File: src/rtl/first_nios1_system_cpu_oci_dct_packer_if.sv
// Trace-packer bus: DCT code input, live accumulation view and the packed-word output slot.
interface first_nios1_system_cpu_oci_dct_packer_if #(
    parameter int ENTRY_W = 3,
    parameter int DEPTH   = 10
);
    localparam int WORD_W = ENTRY_W * DEPTH;
    localparam int CNT_W  = $clog2(DEPTH + 1);

    logic                dct_valid;
    logic [ENTRY_W-1:0]  dct_code;
    logic                flush;
    logic [WORD_W-1:0]   dct_buffer;
    logic [CNT_W-1:0]    dct_count;
    logic                out_valid;
    logic                out_ready;
    logic [WORD_W-1:0]   out_data;
    logic [CNT_W-1:0]    out_count;
    logic                overflow;

    modport master (
        output dct_valid, dct_code, flush, out_ready,
        input  dct_buffer, dct_count, out_valid, out_data, out_count, overflow
    );

    modport slave (
        input  dct_valid, dct_code, flush, out_ready,
        output dct_buffer, dct_count, out_valid, out_data, out_count, overflow
    );
endinterface

File: src/rtl/first_nios1_system_cpu_oci_dct_packer.sv
// Packs DEPTH ENTRY_W-bit DCT codes LSB-first into one word; flush emits a partial word.
// Latency: full word dumps one edge after the last code; a flush with a free slot dumps on its own edge.
// Backpressure: a held output slot stalls dumps; codes arriving while full and blocked are dropped (sticky overflow).
module first_nios1_system_cpu_oci_dct_packer #(
    parameter int ENTRY_W = 3,
    parameter int DEPTH   = 10
) (
    input  logic clk,
    input  logic reset,
    first_nios1_system_cpu_oci_dct_packer_if.slave bus
);
    localparam int WORD_W = ENTRY_W * DEPTH;
    localparam int CNT_W  = $clog2(DEPTH + 1);

    logic              flush_pend_q;
    logic              slot_free;
    logic              buf_full;
    logic              flush_any;
    logic              dump;
    logic [WORD_W-1:0] buf_ins;

    assign slot_free = !bus.out_valid || bus.out_ready;
    assign buf_full  = (bus.dct_count == CNT_W'(DEPTH));
    assign flush_any = bus.flush || flush_pend_q;
    assign dump      = slot_free && (buf_full || (flush_any && (bus.dct_count != '0)));

    // Buffer with the incoming code dropped into the next free entry.
    always_comb begin
        buf_ins = bus.dct_buffer;
        for (int i = 0; i < DEPTH; i++) begin
            if (CNT_W'(i) == bus.dct_count) begin
                buf_ins[i*ENTRY_W +: ENTRY_W] = bus.dct_code;
            end
        end
    end

    always_ff @(posedge clk or posedge reset) begin
        if (reset) begin
            bus.dct_buffer <= '0;
            bus.dct_count  <= '0;
            bus.out_valid  <= 1'b0;
            bus.out_data   <= '0;
            bus.out_count  <= '0;
            bus.overflow   <= 1'b0;
            flush_pend_q   <= 1'b0;
        end else if (dump) begin
            bus.out_data  <= bus.dct_buffer;
            bus.out_count <= bus.dct_count;
            bus.out_valid <= 1'b1;
            flush_pend_q  <= 1'b0;
            // A code arriving with the dump always starts the next word.
            if (bus.dct_valid) begin
                bus.dct_buffer <= WORD_W'(bus.dct_code);
                bus.dct_count  <= CNT_W'(1);
            end else begin
                bus.dct_buffer <= '0;
                bus.dct_count  <= '0;
            end
        end else begin
            if (bus.out_ready) begin
                bus.out_valid <= 1'b0;
            end
            if (bus.dct_valid) begin
                if (buf_full) begin
                    bus.overflow <= 1'b1;
                end else begin
                    bus.dct_buffer <= buf_ins;
                    bus.dct_count  <= bus.dct_count + CNT_W'(1);
                end
            end
            // Without a dump here, a flush on a non-empty buffer can only mean the slot is busy.
            if (bus.flush && (bus.dct_count != '0)) begin
                flush_pend_q <= 1'b1;
            end
        end
    end
endmodule

File: src/flat_wrapper.sv
// flat-port wrapper written by rule: the top's interface ports become plain ports
module first_nios1_system_cpu_oci_dct_packer_flat 
#(
    parameter int ENTRY_W = 3,
    parameter int DEPTH   = 10
)
  (clk, reset, bus_dct_valid, bus_dct_code, bus_flush, bus_out_ready, bus_dct_buffer, bus_dct_count, bus_out_valid, bus_out_data, bus_out_count, bus_overflow);
  first_nios1_system_cpu_oci_dct_packer_if #(.ENTRY_W(ENTRY_W), .DEPTH(DEPTH)) bus_i ();
  input  logic clk;
  input  logic reset;
  input wire logic [$bits(bus_i.dct_valid)-1:0] bus_dct_valid;
  input wire logic [$bits(bus_i.dct_code)-1:0] bus_dct_code;
  input wire logic [$bits(bus_i.flush)-1:0] bus_flush;
  input wire logic [$bits(bus_i.out_ready)-1:0] bus_out_ready;
  output wire logic [$bits(bus_i.dct_buffer)-1:0] bus_dct_buffer;
  output wire logic [$bits(bus_i.dct_count)-1:0] bus_dct_count;
  output wire logic [$bits(bus_i.out_valid)-1:0] bus_out_valid;
  output wire logic [$bits(bus_i.out_data)-1:0] bus_out_data;
  output wire logic [$bits(bus_i.out_count)-1:0] bus_out_count;
  output wire logic [$bits(bus_i.overflow)-1:0] bus_overflow;
  assign bus_i.dct_valid = bus_dct_valid;
  assign bus_i.dct_code = bus_dct_code;
  assign bus_i.flush = bus_flush;
  assign bus_i.out_ready = bus_out_ready;
  assign bus_dct_buffer = bus_i.dct_buffer;
  assign bus_dct_count = bus_i.dct_count;
  assign bus_out_valid = bus_i.out_valid;
  assign bus_out_data = bus_i.out_data;
  assign bus_out_count = bus_i.out_count;
  assign bus_overflow = bus_i.overflow;
  first_nios1_system_cpu_oci_dct_packer #(.ENTRY_W(ENTRY_W), .DEPTH(DEPTH)) u_core (.clk(clk), .reset(reset), .bus(bus_i));
endmodule
File: config.mk
export PLATFORM = ihp-sg13g2
export DESIGN_NAME = first_nios1_system_cpu_oci_dct_packer_flat
export DESIGN_NICKNAME = d
export VERILOG_FILES = /design/src/rtl/first_nios1_system_cpu_oci_dct_packer_if.sv /design/src/rtl/first_nios1_system_cpu_oci_dct_packer.sv /design/src/flat_wrapper.sv
export SDC_FILE = /design/constraint.sdc
export NUM_CORES = 1
export LEC_CHECK = 0
export ABC_AREA = 1
export BUFFER_PORTS_ARGS = -buffer_cell sg13g2_buf_2
export CAP_MARGIN = 0
export CORE_MARGIN = 18
export CORE_UTILIZATION = 35
export DETAILED_ROUTE_END_ITERATION = 16
export SLEW_MARGIN = 20
export SYNTH_ARGS = -nofsm -noshare
export SYNTH_HDL_FRONTEND = slang
export SYNTH_SLANG_ARGS = --single-unit
File: constraint.sdc
create_clock -name clk -period 2.1 [get_ports clk]
set_input_delay 0.315 -clock clk [delete_from_list [all_inputs] [get_ports clk]]
set_output_delay 0.315 -clock clk [all_outputs]
set_load 0.05 [all_outputs]
### Word level (Yosys, flattened, before mapping)

Index checks and enable logic that the tools add are counted.
W data, S select, Z words.

| operators by class | value |
|---|---|
| add/sub/neg operators | 1 |
| multipliers | 0 |
| divide/modulo/power cells | 0 |
| magnitude comparators | 0 |
| equality and inequality tests | 11 |
| shift operators | 0 |
| mux-type cells | 22 |
| bitwise operators | 1 |
| reduce and logical (&&, ||, !) cells | 34 |

Operator list:

| cell | number |
|---|---|
| $mux W30 | 3 |
| $mux W3 | 11 |
| $reduce_and A3 Y1 | 11 |
| $reduce_bool A2 Y1 | 13 |
| $eq A3 B4 Y1 const A | 4 |
| $mux W4 | 3 |
| $eq A2 B4 Y1 const A | 2 |
| $eq A4 B4 Y1 const A | 2 |
| $mux W1 | 5 |
| $add A4 B1 Y4 const B | 1 |
| $eq A1 B4 Y1 const A | 1 |
| $eq A4 B4 Y1 const B | 1 |
| $logic_not A4 Y1 | 1 |
| $reduce_bool A4 Y1 | 1 |
| $logic_and A1 B1 Y1 | 3 |
| $logic_or A1 B1 Y1 | 3 |
| $ne A2 B2 Y1 const B | 1 |
| $reduce_and A2 Y1 | 1 |
| $logic_not A1 Y1 | 1 |
| $not A1 Y1 | 1 |

| storage, ports and cells | value |
|---|---|
| register bits | 71 |
| latch bits | 0 |
| memory bits (writable) | 0 |
| ROM bits | 0 |
| input bits | 8 |
| output and inout bits | 70 |
| word-level logic and storage cells | 85 |
| memories | 0 |

### Longest topological paths before layout

Gate-level depths: netlist of run 1.

| depth | value |
|---|---|
| depth after elaboration | 6 |
| mapped depth | 10 |
| mapped depth without buffers | 8 |

### Worst setup path before layout of run 1

OpenSTA, ideal clock, no wires.

| path | value |
|---|---|
| kind | register to register |
| from | register, netlist name u_core.bus.dct_count[1] |
| to | register, netlist name u_core.bus.dct_buffer[11] |
| library setup time | 121 ps |
| arrival time | 994 ps |
| required time | 1,979 ps |
| slack | 985 ps |
| cell stages (with the launch flop) | 11 |
| buffers on the path | 3 |
| clock period less this slack | 1,115 ps |
| path through | dfrbpq_1 > inv_2 > nor2_2 > nand2_2 > nand2_2 > nand2_2 > buf_8 > buf_16 > buf_8 > nand3_1 > nand2_1 |

| between the ends | value |
|---|---|
| longest elaborated chain between the ends | 6 |
| elaborated cells between the ends (all ways) | 11 |
| classes of those cells | 3 x eq/ne; 1 x mux; 7 x reduce/logical |

RTL lines:

| item | line | source |
|---|---|---|
| $reduce_bool A4 Y1 | first_nios1_system_cpu_oci_dct_packer.sv:25 | `assign dump = slot_free && (buf_full \|\| (flush_any && (bus.dct_count != '0)));` |
| $logic_and A1 B1 Y1 | first_nios1_system_cpu_oci_dct_packer.sv:25 |  |
| $logic_or A1 B1 Y1 | first_nios1_system_cpu_oci_dct_packer.sv:25 |  |
| $logic_and A1 B1 Y1 | first_nios1_system_cpu_oci_dct_packer.sv:25 |  |
| $ne A2 B2 Y1 (no source line) / $reduce_bool A2 Y1 (equally long branches) | n/a |  |
| $reduce_and A3 Y1 (no source line) | n/a |  |

Several ways; a longest one is shown, not always the timed one.
A chain may end at the register's enable or synchronous reset.

### Final worst setup path of run 1

| path | value |
|---|---|
| from | register, netlist name u_core.bus.dct_count[0] |
| to | register, netlist name u_core.bus.dct_buffer[8] |

| between the ends | value |
|---|---|
| longest elaborated chain between the ends | 6 |
| elaborated cells between the ends (all ways) | 11 |
| classes of those cells | 3 x eq/ne; 1 x mux; 7 x reduce/logical |

RTL lines:

| item | line |
|---|---|
| $reduce_bool A4 Y1 | first_nios1_system_cpu_oci_dct_packer.sv:25 |
| $logic_and A1 B1 Y1 | first_nios1_system_cpu_oci_dct_packer.sv:25 |
| $logic_or A1 B1 Y1 | first_nios1_system_cpu_oci_dct_packer.sv:25 |
| $logic_and A1 B1 Y1 | first_nios1_system_cpu_oci_dct_packer.sv:25 |
| $ne A2 B2 Y1 (no source line) / $reduce_bool A2 Y1 (equally long branches) | n/a |
| $reduce_and A3 Y1 (no source line) | n/a |

Several ways; a longest one is shown, not always the timed one.

==> results of run 1 <==
-- how the worst max path moves through the flow --
stage	startpoint	end	slack (ns)	cells after the start
after global routing	u_core.bus.dct_count[0]$_DFFE_PP0P_	u_core.bus.dct_buffer[8]$_DFFE_PP0P_	0.60	10
final	u_core.bus.dct_count[0]$_DFFE_PP0P_	u_core.bus.dct_buffer[8]$_DFFE_PP0P_	0.79	10
after CTS	u_core.bus.dct_count[0]$_DFFE_PP0P_	u_core.bus.dct_buffer[8]$_DFFE_PP0P_	0.79	10
after detailed placement	bus_flush	u_core.bus.dct_buffer[26]$_DFFE_PP0P_	0.77	10
after floorplan	reset	u_core.bus.dct_buffer[0]$_DFFE_PP0P_	0.34	1
after global placement	bus_out_ready	u_core.bus.dct_buffer[20]$_DFFE_PP0P_	0.78	9
-- critical path, cell delays in order (launching register included) --
cell and delay [ns]:
dfrbpq_1 0.23, nor2_2 0.12, nand2_1 0.06, nand2_1 0.06, nand2_2 0.05, nand2_2 0.05
buf_1 0.12, buf_1 0.17, buf_1 0.18, nand3_1 0.10, nand2_1 0.05
-- state kept, by name (all words and copies together) (netlist names) --
| register | count |
|---|---|
| u_core.bus.overflow | 1 |
| u_core.bus.out_data | 30 |
| u_core.bus.out_valid | 1 |
| u_core.bus.dct_count | 4 |
| u_core.flush_pend_q | 1 |
| u_core.bus.dct_buffer | 30 |
| u_core.bus.out_count | 4 |
-- cell usage after synthesis (all sizes together) --
| library cell | instances |
|---|---|
| and2 | 1 |
| inv | 50 |
| a21oi | 3 |
| o21ai | 35 |
| nand3 | 60 |
| nor2 | 9 |
| nor2b | 6 |
| nand2b | 2 |
| nor3 | 3 |
| dfrbpq | 71 |
| nand4 | 1 |
| nand2 | 85 |
| buf | 19 |
-- cell type report --
class | instances | area (sq um)
Clock inverter | 9 | 48.99
Clock buffer | 17 | 391.9
Timing Repair Buffer | 115 | 974.3
Multi-Input combinational cell | 205 | 1720
Fill cell | 1016 | 9157
Inverter | 50 | 275.8
Sequential cell | 71 | 3478
-- stage by stage --
step                  util  hold WS (ns)  power [mW]  std cells  area (sq um)
finish              0.4293        0.1827       4.696        467          6889
global route        0.4293        0.1773       4.956        467          6889
CTS                 0.4293        0.1716       4.748        467          6889
detailed placement  0.4019        0.2738       3.774        441          6448
global placement    0.4019        0.2752       3.760        441          6448
floorplan                -        0.2701       3.625        345          5837
-- routing by layer --
metal   part of all wire  vias up  global-route usage
Metal1                 -     1385                   -
Metal2              0.54     1132              0.1435
Metal3              0.45       18             0.09324
Metal4             0.012        0            0.001684
Metal5                 0        -                   0
-- power breakdown --
part           internal [mW]  switching [mW]  total, mW
clock                  0.586           0.369      0.956
sequential              2.23           0.121       2.36
combinational          0.372            1.01       1.38
total                   3.19            1.50       4.70
-- cells by family after synthesis --
logic type,Yosys count
compound gates,38
simple gates,167
flops,71
buf+inv,69
==> flow_summary_export.csv, run 1 <==
group,metric,value,unit
logic_synthesis,synth_comb_area_leader,"simple AND/OR/NAND/NOR gates",
worst_setup_path,endpoint_kind,"flop",
cts,clockBufferDepth,2,
routing,drcViolationCount,0,
sta,worstMarginPinSlew,0.2416,ns
power,power_density,681.6,nW/um^2
logic_synthesis,synth_warnings,1,
global_route,overflow,0,
cts,root_buffer,"buf_4",
floorplan,start_util,0.3637,
run_status,failed_checks,"fanout limit",
sta,slew_headroom,0.9036,
power,max-vdd-ir-drop,4.244,mV
logic_synthesis,yosys-mux-area-fraction,0,
worst_setup_path,r2r_setup_slack,0.79,ns
routing,routed_wl,11210,um
logic_synthesis,synth_cells,345,
sta,timing.fmax,762.4,MHz
routing,first_pass_iters,4,
floorplan,tapCellCount,0,
sta,drv_slew,0,
worst_setup_path,arrival,1.52,ns
floorplan,die_height,165.1,um
routing,via_per_inst,5.428,
hold_path,whs_path_depth,3,
floorplan,dieArea,27270,sq um
logic_synthesis,synth_cell_type_count,19,
sta,fin_ws,0.7883,ns
logic_synthesis,synth_seq_cells,71,
sta,min_period,1.312,ns
finish,layout_common_cells,"nand2_1, buf_2, dfrbpq_1",
finish,layout_commonest_cell,"nand2_1",
sta,setup_tns,0,ns
sta,setup_viol,0,
placed_design,gp_congestion,0.5002,
routing,vias,2535,
logic_synthesis,synth_area_leaders,"dfrbpq_1, nand2_1, nand3_1",
sta,drv_fanout,1,
floorplan,num_rows,33,
cts,ctsResizeCount,0,
cts,clkSlewWorstSetupHoldPaths,0.03,ns
routing,drt_iter0_markers,119,
sta,hold_violations,0,
cts,hold_buffers,0,
global_route,grt_pass1_vias,2658,
sta,fin_crit_sh,0.6246,
cts,cts_tree,"built",
hold_path,min_to,"u_core.bus.dct_buffer[4]$_DFFE_PP0P_",
run,max_cap_violations,0,
logic_synthesis,synth_compound_area_frac,0.05906,
routing,wl_metal4,134,um
worst_setup_path,critPathLaunchType,"flop",
placed_design,pre_cts_ws,0.7657,ns
hold_path,hp-class,"in2reg",
global_route,grt_max_degree,17,
cts,cts_setup_buffers,0,
worst_setup_path,reg2reg_to,"u_core.bus.dct_buffer[8]$_DFFE_PP0P_",
floorplan,core_region_area,16050,sq um
logic_synthesis,yosys.area.top_type,"dfrbpq_1",
worst_setup_path,r2r_start,"u_core.bus.dct_count[0]$_DFFE_PP0P_",
placed_design,portBuffers,77,
logic_synthesis,syn_avg_cell_area,16.92,sq um
logic_synthesis,synthXorXnorAreaFrac,0,
sta,rsz0062_at_grt,"no",
cts,cts_max_level,4,
finish,antenna_cells,0,
worst_setup_path,required,2.31,ns
sta,fin_worst_skew,0.007310,ns
finish,areaGrowthSynthToFinish,18.03,%
worst_setup_path,path_class,"reg2reg",
logic_synthesis,synth-simple-area-share,0.2356,
routing,wl_metal2,6067,um
finish,finalNetCount,468,
floorplan,ioPinCount,78,
worst_setup_path,cp_max_fo,8,
finish,drive_above_1_share,0.2227,
logic_synthesis,synth_top_area_share,0.5959,
routing,detail_route.wl_per_cell,24.00,um
global_route,antenna_found_initial,0,
worst_setup_path,worstRegToRegCells,10,
cts,insertion_delay,0.34,ns
global_route,grt_pass1_wl,17240,um
floorplan,die_w,165.1,um
power,power.leakage,599.9,nW
hold_path,min_from,"bus_dct_code[1]",
logic_synthesis,synth_area,5837,sq um
cts,numCtsBuffers,17,
global_route,grt_usage,0.05819,
logic_synthesis,synth.net_count,353,
logic_synthesis,ys_seq_area_frac,0.5959,
routing,ant_nets,0,
cts,cts_sinks,71,
placed_design,dp_hpwl,8702,um
routing,wl_metal3,5006,um
run_status,status,"finished with violations",
(Power assumes the default switching activity.)
==> run 2, diff against run 1 <==
--- a/config.mk
+++ b/config.mk
@@ -5,7 +5,7 @@
 export SDC_FILE = /design/constraint.sdc
 export NUM_CORES = 1
 export LEC_CHECK = 0
-export ABC_AREA = 1
+export ABC_AREA = 0
 export BUFFER_PORTS_ARGS = -buffer_cell sg13g2_buf_2
 export CAP_MARGIN = 0
 export CORE_MARGIN = 18
==> constraint.sdc (replaced) <==
create_clock -name clk -period 1.1 [get_ports clk]
set_input_delay 0.165 -clock clk [delete_from_list [all_inputs] [get_ports clk]]
set_output_delay 0.165 -clock clk [all_outputs]
set_load 0.05 [all_outputs]
==> flow_summary_export.csv, run 2 <==
group,metric,value,unit
logic_synthesis,yosys.area.top_type,"dfrbpq_1",
power,swShare,0.2860,
placed_design,dp_hpwl,8604,um
cts,cts_tree,"built",
logic_synthesis,ys.flop_type,"dfrbpq_1",
finish,layout_common_cells,"buf_2, dfrbpq_1, mux2_1",
run_status,status,"finished with violations",
routing,ant_nets,0,
sta,fin_worst_skew,0.003492,ns
cts,cts_max_level,4,
sta,setup_viol,0,
finish,multi_input_area,1923,sq um
worst_setup_path,arrival,1.31,ns
hold_path,hp-class,"in2reg",
global_route,overflow,0,
power,p_int,7.045,mW
finish,drive_above_1_share,0.3734,
hold_path,whs_path_depth,4,
logic_synthesis,synth_warnings,1,
worst_setup_path,endpoint_kind,"flop",
logic_synthesis,synth_cell_type_count,31,
worst_setup_path,r2r_start,"u_core.flush_pend_q$_DFFE_PP0P_",
routing,detail_route.wl_per_cell,28.59,um
worst_setup_path,path_class,"reg2reg",
placed_design,pre_cts_ws,-0.05113,ns
power,total_power,9.867,mW
power,max-vdd-ir-drop,12.94,mV
global_route,antenna_found_initial,0,
hold_path,min_from,"bus_flush",
finish,areaGrowthSynthToFinish,28.20,%
global_route,grt_max_degree,17,
cts,root_buffer,"buf_4",
power,seq_power_share,0.462,
logic_synthesis,synth_cells,252,
run_status,failed_checks,"fanout limit",
cts,hold_buffers,0,
global_route,grt_pass1_wl,17120,um
hold_path,min_to,"u_core.flush_pend_q$_DFFE_PP0P_",
finish,layout_commonest_cell,"buf_2",
placed_design,place_inst,364,
worst_setup_path,critPathLaunchType,"flop",
sta,drv_fanout,1,
logic_synthesis,syn_avg_cell_area,22.64,sq um
global_route,grt_usage,0.05897,
cts,insertion_delay,0.33,ns
cts,clockBufferDepth,2,
finish,layout.cells.non_filler,399,
cts,clkSlewWorstSetupHoldPaths,0.03,ns
global_route,grt_pass1_vias,2422,
finish,reg_top3,"u_core.bus.dct_buffer (30), u_core.bus.out_data (30)",
floorplan,die_w,163.7,um
logic_synthesis,yosysMostFrequentCell,"dfrbpq_1",
logic_synthesis,synth_common_cells,"dfrbpq_1, mux2_1, a21oi_1, nand2_1, o21ai_1",
finish,ff_latch_area,3489,sq um
logic_synthesis,synth_area_leaders,"dfrbpq_1, mux2_1, a21oi_1",
placed_design,gp_congestion,0.4972,
power,pwr-share-comb,0.353,
routing,drt_iter0_markers,149,
cts,cts_sinks,71,
sta,timing.fmax,915.2,MHz
logic_synthesis,synth.net_count,260,
finish,final_area,7316,sq um
power,p_clk_frac,0.185,
sta,rsz0062_at_grt,"yes",
power,power.leakage,585.4,nW
finish,antenna_cells,0,
sta,slew_headroom,0.9016,
floorplan,num_rows,33,
floorplan,dieArea,26790,sq um
worst_setup_path,cp_max_fo,4,
routing,drcViolationCount,0,
floorplan,start_util,0.3596,
routing,first_pass_iters,4,
logic_synthesis,ys_seq_area_frac,0.6095,
power,p_switching,2.821,mW
power,power_density,1349,nW/um^2
worst_setup_path,reg2reg_to,"u_core.bus.out_data[27]$_DFFE_PP0P_",
sta,fin_crit_sh,0.9933,
worst_setup_path,required,1.32,ns
run,max_cap_violations,0,
floorplan,die_height,163.7,um
finish,finalNetCount,400,
routing,via_per_inst,5.719,
cts,numCtsBuffers,17,
placed_design,dpl_cell_area,6623,sq um
placed_design,portBuffers,77,
worst_setup_path,r2r_setup_slack,0.007,ns
logic_synthesis,synth_seq_cells,71,
routing,routed_wl,11410,um
sta,worstMarginPinSlew,0.2466,ns
worst_setup_path,worstRegToRegCells,6,
logic_synthesis,synth_area,5706,sq um
floorplan,tapCellCount,0,
floorplan,core_region_area,15870,sq um
floorplan,ioPinCount,78,
logic_synthesis,synth_top_area_share,0.6095,
sta,drv_slew,0,
sta,fin_ws,0.007390,ns
sta,min_period,1.093,ns
finish,fillers,927,
routing,vias,2282,
sta,hold_violations,0,
[run 2: logic make-up (layout without fill, tap and decap cells)]
logic type | count (synthesis) | in the layout | synth area share
mux | 46 | 46 | 0.1475
simple gates | 72 | 72 | 0.1119
compound gates | 41 | 41 | 0.06708
xor+xnor | 3 | 3 | 0.007631
flops | 71 | 71 | 0.6095
buf+inv | 19 | 166 | 0.05628
[run 2: power groups by stage]
stage / Clock [mW] / Sequential, mW / Combinational, mW
final: 1.82 / 4.56 / 3.48
after global routing: 1.98 / 4.63 / 3.69
after CTS: 1.86 / 4.57 / 3.21
after detailed placement: 0 / 4.60 / 3.20
after global placement: 0 / 4.60 / 3.15
after floorplan: 0 / 5.47 / 1.51
[run 2: routing by layer]
metal	GRT usage	part of all wire	vias to the layer above	routed length, um
Metal3	0.09574	0.45	35	5098
Metal1	-	-	1210	-
Metal2	0.1457	0.54	1037	6108
Metal5	0	0	-	0
Metal4	0	0.017	0	199
[run 2: worst max path at each step]
stage | from | end | slack (ns) | depth (start not counted)
after floorplan | u_core.bus.dct_count[2]$_DFFE_PP0P_ | u_core.bus.out_data[15]$_DFFE_PP0P_ | -0.0006 | 7
after global placement | bus_flush | u_core.bus.out_data[1]$_DFFE_PP0P_ | -0.02 | 8
after detailed placement | bus_flush | u_core.bus.out_data[4]$_DFFE_PP0P_ | -0.05 | 8
after CTS | u_core.flush_pend_q$_DFFE_PP0P_ | u_core.bus.out_data[4]$_DFFE_PP0P_ | 0.0006 | 7
after global routing | u_core.flush_pend_q$_DFFE_PP0P_ | u_core.bus.out_data[0]$_DFFE_PP0P_ | -0.04 | 6
final | u_core.flush_pend_q$_DFFE_PP0P_ | u_core.bus.out_data[27]$_DFFE_PP0P_ | 0.007 | 6
[run 2: critical path: stages (launching register included)]
cell	delay, ns
dfrbpq_2	0.18
or2_1	0.13
a22oi_1	0.11
a21o_1	0.19
buf_8	0.12
buf_8	0.08
mux2_2	0.17
[run 2: area by class of cell]
type | instances | area share
flip-flops and latches | 71 | 0.4769
multi-input cells | 162 | 0.2629
repair buffers | 137 | 0.1972
clock buffers | 17 | 0.05357
clock inverters | 9 | 0.006696
inverters | 3 | 0.002728
[run 2: what timing repair did]
item	CTS	global route
resized for setup	6	24
setup buffers	0	9
pin swaps	0	7
setup endpoints to repair	20	51
[run 2: through the flow]
stage	hold slack [ns]	setup TNS [ns]	utilization
2_1_floorplan	0.2703	-0.01759	-
3_3_place_gp	0.2843	-0.3020	0.4174
3_5_place_dp	0.2839	-1.168	0.4174
4_1_cts	0.09007	0	0.4465
5_1_grt	0.09422	-0.7233	0.4611
6_report	0.1045	0	0.4611
==> run 3, diff against run 2 <==
--- a/config.mk
+++ b/config.mk
@@ -11,6 +11,8 @@
 export CORE_MARGIN = 18
 export CORE_UTILIZATION = 35
 export DETAILED_ROUTE_END_ITERATION = 16
+export PLACE_DENSITY_LB_ADDON = 0.2
+export RECOVER_POWER = 50
 export SLEW_MARGIN = 20
 export SYNTH_ARGS = -nofsm -noshare
 export SYNTH_HDL_FRONTEND = slang
==> flow_summary_export.csv, run 3 (same netlist as run 2, synthesis figures left out) <==
group,metric,value,unit
run_status,status,"finished with violations",
run_status,failed_checks,"fanout limit",
floorplan,die_w,163.7,um
sta,timing.fmax,942.8,MHz
cts,cts_tree,"built",
placed_design,dpl_cell_area,6693,sq um
cts,insertion_delay,0.33,ns
routing,vias,2261,
global_route,grt_pass1_wl,16560,um
finish,final_area,7395,sq um
sta,hold_violations,0,
worst_setup_path,crit_buf_inv,2,
global_route,antenna_found_initial,0,
sta,rsz0062_at_grt,"yes",
routing,via_per_inst,5.422,
worst_setup_path,required,1.31,ns
worst_setup_path,path_class,"reg2reg",
placed_design,pre_cts_ws,-0.05683,ns
sta,setup_viol,0,
global_route,overflow,0,
placed_design,dp_hpwl,8375,um
routing,ant_nets,0,
sta,slew_headroom,0.9093,
global_route,grt_usage,0.05698,
cts,root_buffer,"buf_4",
finish,areaGrowthSynthToFinish,29.60,%
sta,fin_crit_sh,0.9642,
floorplan,ioPinCount,78,
worst_setup_path,crit_path_top_delay_cell,"dfrbpq_2",
placed_design,place_inst,372,
cts,cts_max_level,4,
power,total_power,9.872,mW
sta,drv_fanout,1,
finish,ff_latch_area,3487,sq um
sta,drv_slew,0,
worst_setup_path,cp_max_fo,8,
hold_path,hp-class,"in2reg",
floorplan,tapCellCount,0,
floorplan,core_region_area,15870,sq um
cts,cts_sinks,71,
worst_setup_path,critPathLaunchType,"flop",
sta,fin_worst_skew,0.008982,ns
finish,reg_top3,"u_core.bus.dct_buffer (30), u_core.bus.out_data (30)",
power,power.leakage,579.8,nW
finish,finalNetCount,412,
routing,drt_iter0_markers,90,
sta,worstMarginPinSlew,0.2274,ns
worst_setup_path,endpoint_kind,"flop",
worst_setup_path,arrival,1.27,ns
cts,clockBufferDepth,2,
finish,fillers,925,
routing,first_pass_iters,4,
placed_design,gp_congestion,0.4824,
sta,setup_tns,0,ns
floorplan,start_util,0.3596,
worst_setup_path,cpPeakStageDelay,0.20,ns
cts,numCtsBuffers,17,
cts,clkSlewWorstSetupHoldPaths,0.03,ns
finish,layout_common_cells,"buf_2, dfrbpq_1, buf_1",
floorplan,num_rows,33,
run,max_cap_violations,0,
finish,drive_above_1_share,0.3261,
routing,detail_route.wl_per_cell,26.50,um
sta,fin_ws,0.03937,ns
finish,layout.cells.non_filler,417,
floorplan,die_height,163.7,um
global_route,grt_pass1_vias,2381,
power,max-vdd-ir-drop,12.58,mV
placed_design,portBuffers,77,
global_route,grt_max_degree,17,
finish,layout_commonest_cell,"buf_2",
worst_setup_path,cp_top_family,"compound AO/OA/AOI/OAI gates",
finish,multi_input_area,1914,sq um
power,power_density,1335,nW/um^2
floorplan,dieArea,26790,sq um
sta,min_period,1.061,ns
routing,drcViolationCount,0,
routing,routed_wl,11050,um
worst_setup_path,path_cells,"nor2b_2 -> a22oi_1 -> a21o_1 -> buf_8 -> buf_16 -> mux2_2",
finish,antenna_cells,0,
## run 3: layout make-up
class | instances | share of cell area
clock inverter | 9 | 0.006624
clock buffer | 23 | 0.05888
timing repair buffer | 149 | 0.2019
sequential | 71 | 0.4715
inverter | 3 | 0.002208
multi-input combinational | 162 | 0.2588
## run 3: final timing paths
kind / startpoint / to / slack [ns] / cells after the start
hold reg to reg: u_core.bus.overflow$_DFFE_PP0P_ / u_core.bus.overflow$_DFFE_PP0P_ / 0.31 / 1
min in group asynchronous: reset / u_core.flush_pend_q$_DFFE_PP0P_ / 0.19 / 2
hold / removal: bus_out_ready / u_core.bus.out_valid$_DFFE_PP0P_ / 0.11 / 3
setup reg to reg: u_core.bus.dct_count[1]$_DFFE_PP0P_ / u_core.bus.out_data[24]$_DFFE_PP0P_ / 0.04 / 6
setup / recovery: u_core.bus.dct_count[1]$_DFFE_PP0P_ / u_core.bus.out_data[24]$_DFFE_PP0P_ / 0.04 / 6
max in group asynchronous: reset / u_core.bus.dct_buffer[7]$_DFFE_PP0P_ / 0.36 / 4
## run 3: what timing repair did
action / 4_1_cts / 5_1_grt
cloned: 0 / 0
setup buffers: 0 / 13
hold buffers: 0 / 0
resized for setup: 4 / 21
pin swaps: 0 / 9
setup endpoints to repair: 1 / 55
## run 3: metrics by stage
stage | hold WS, ns | utilization
finish | 0.1061 | 0.4661
global route | 0.08259 | 0.4661
CTS | 0.09198 | 0.4533
detailed placement | 0.3010 | 0.4218
global placement | 0.3002 | 0.4218
floorplan | 0.2703 | -
## run 3: layer usage
layer,vias up,routed length [um],global-route usage,part of all wire
Metal1,1245,-,-,-
Metal5,-,0,0,0
Metal4,0,51,0,0.0046
Metal2,1005,6307,0.1478,0.57
Metal3,11,4690,0.08717,0.42
## run 3: where the power goes
| group | internal (mW) | total, mW | switching, mW |
|---|---|---|---|
| clock network | 1.18 | 1.91 | 0.728 |
| registers | 4.33 | 4.56 | 0.234 |
| logic | 1.57 | 3.40 | 1.83 |
| total | 7.08 | 9.87 | 2.79 |
## run 3: worst reg2reg max path, stage delays in order, from the launching register on
cell      delay [ns]
dfrbpq_2        0.20
nor2b_2         0.09
a22oi_1         0.10
a21o_1          0.18
buf_8           0.12
buf_16          0.08
mux2_2          0.17
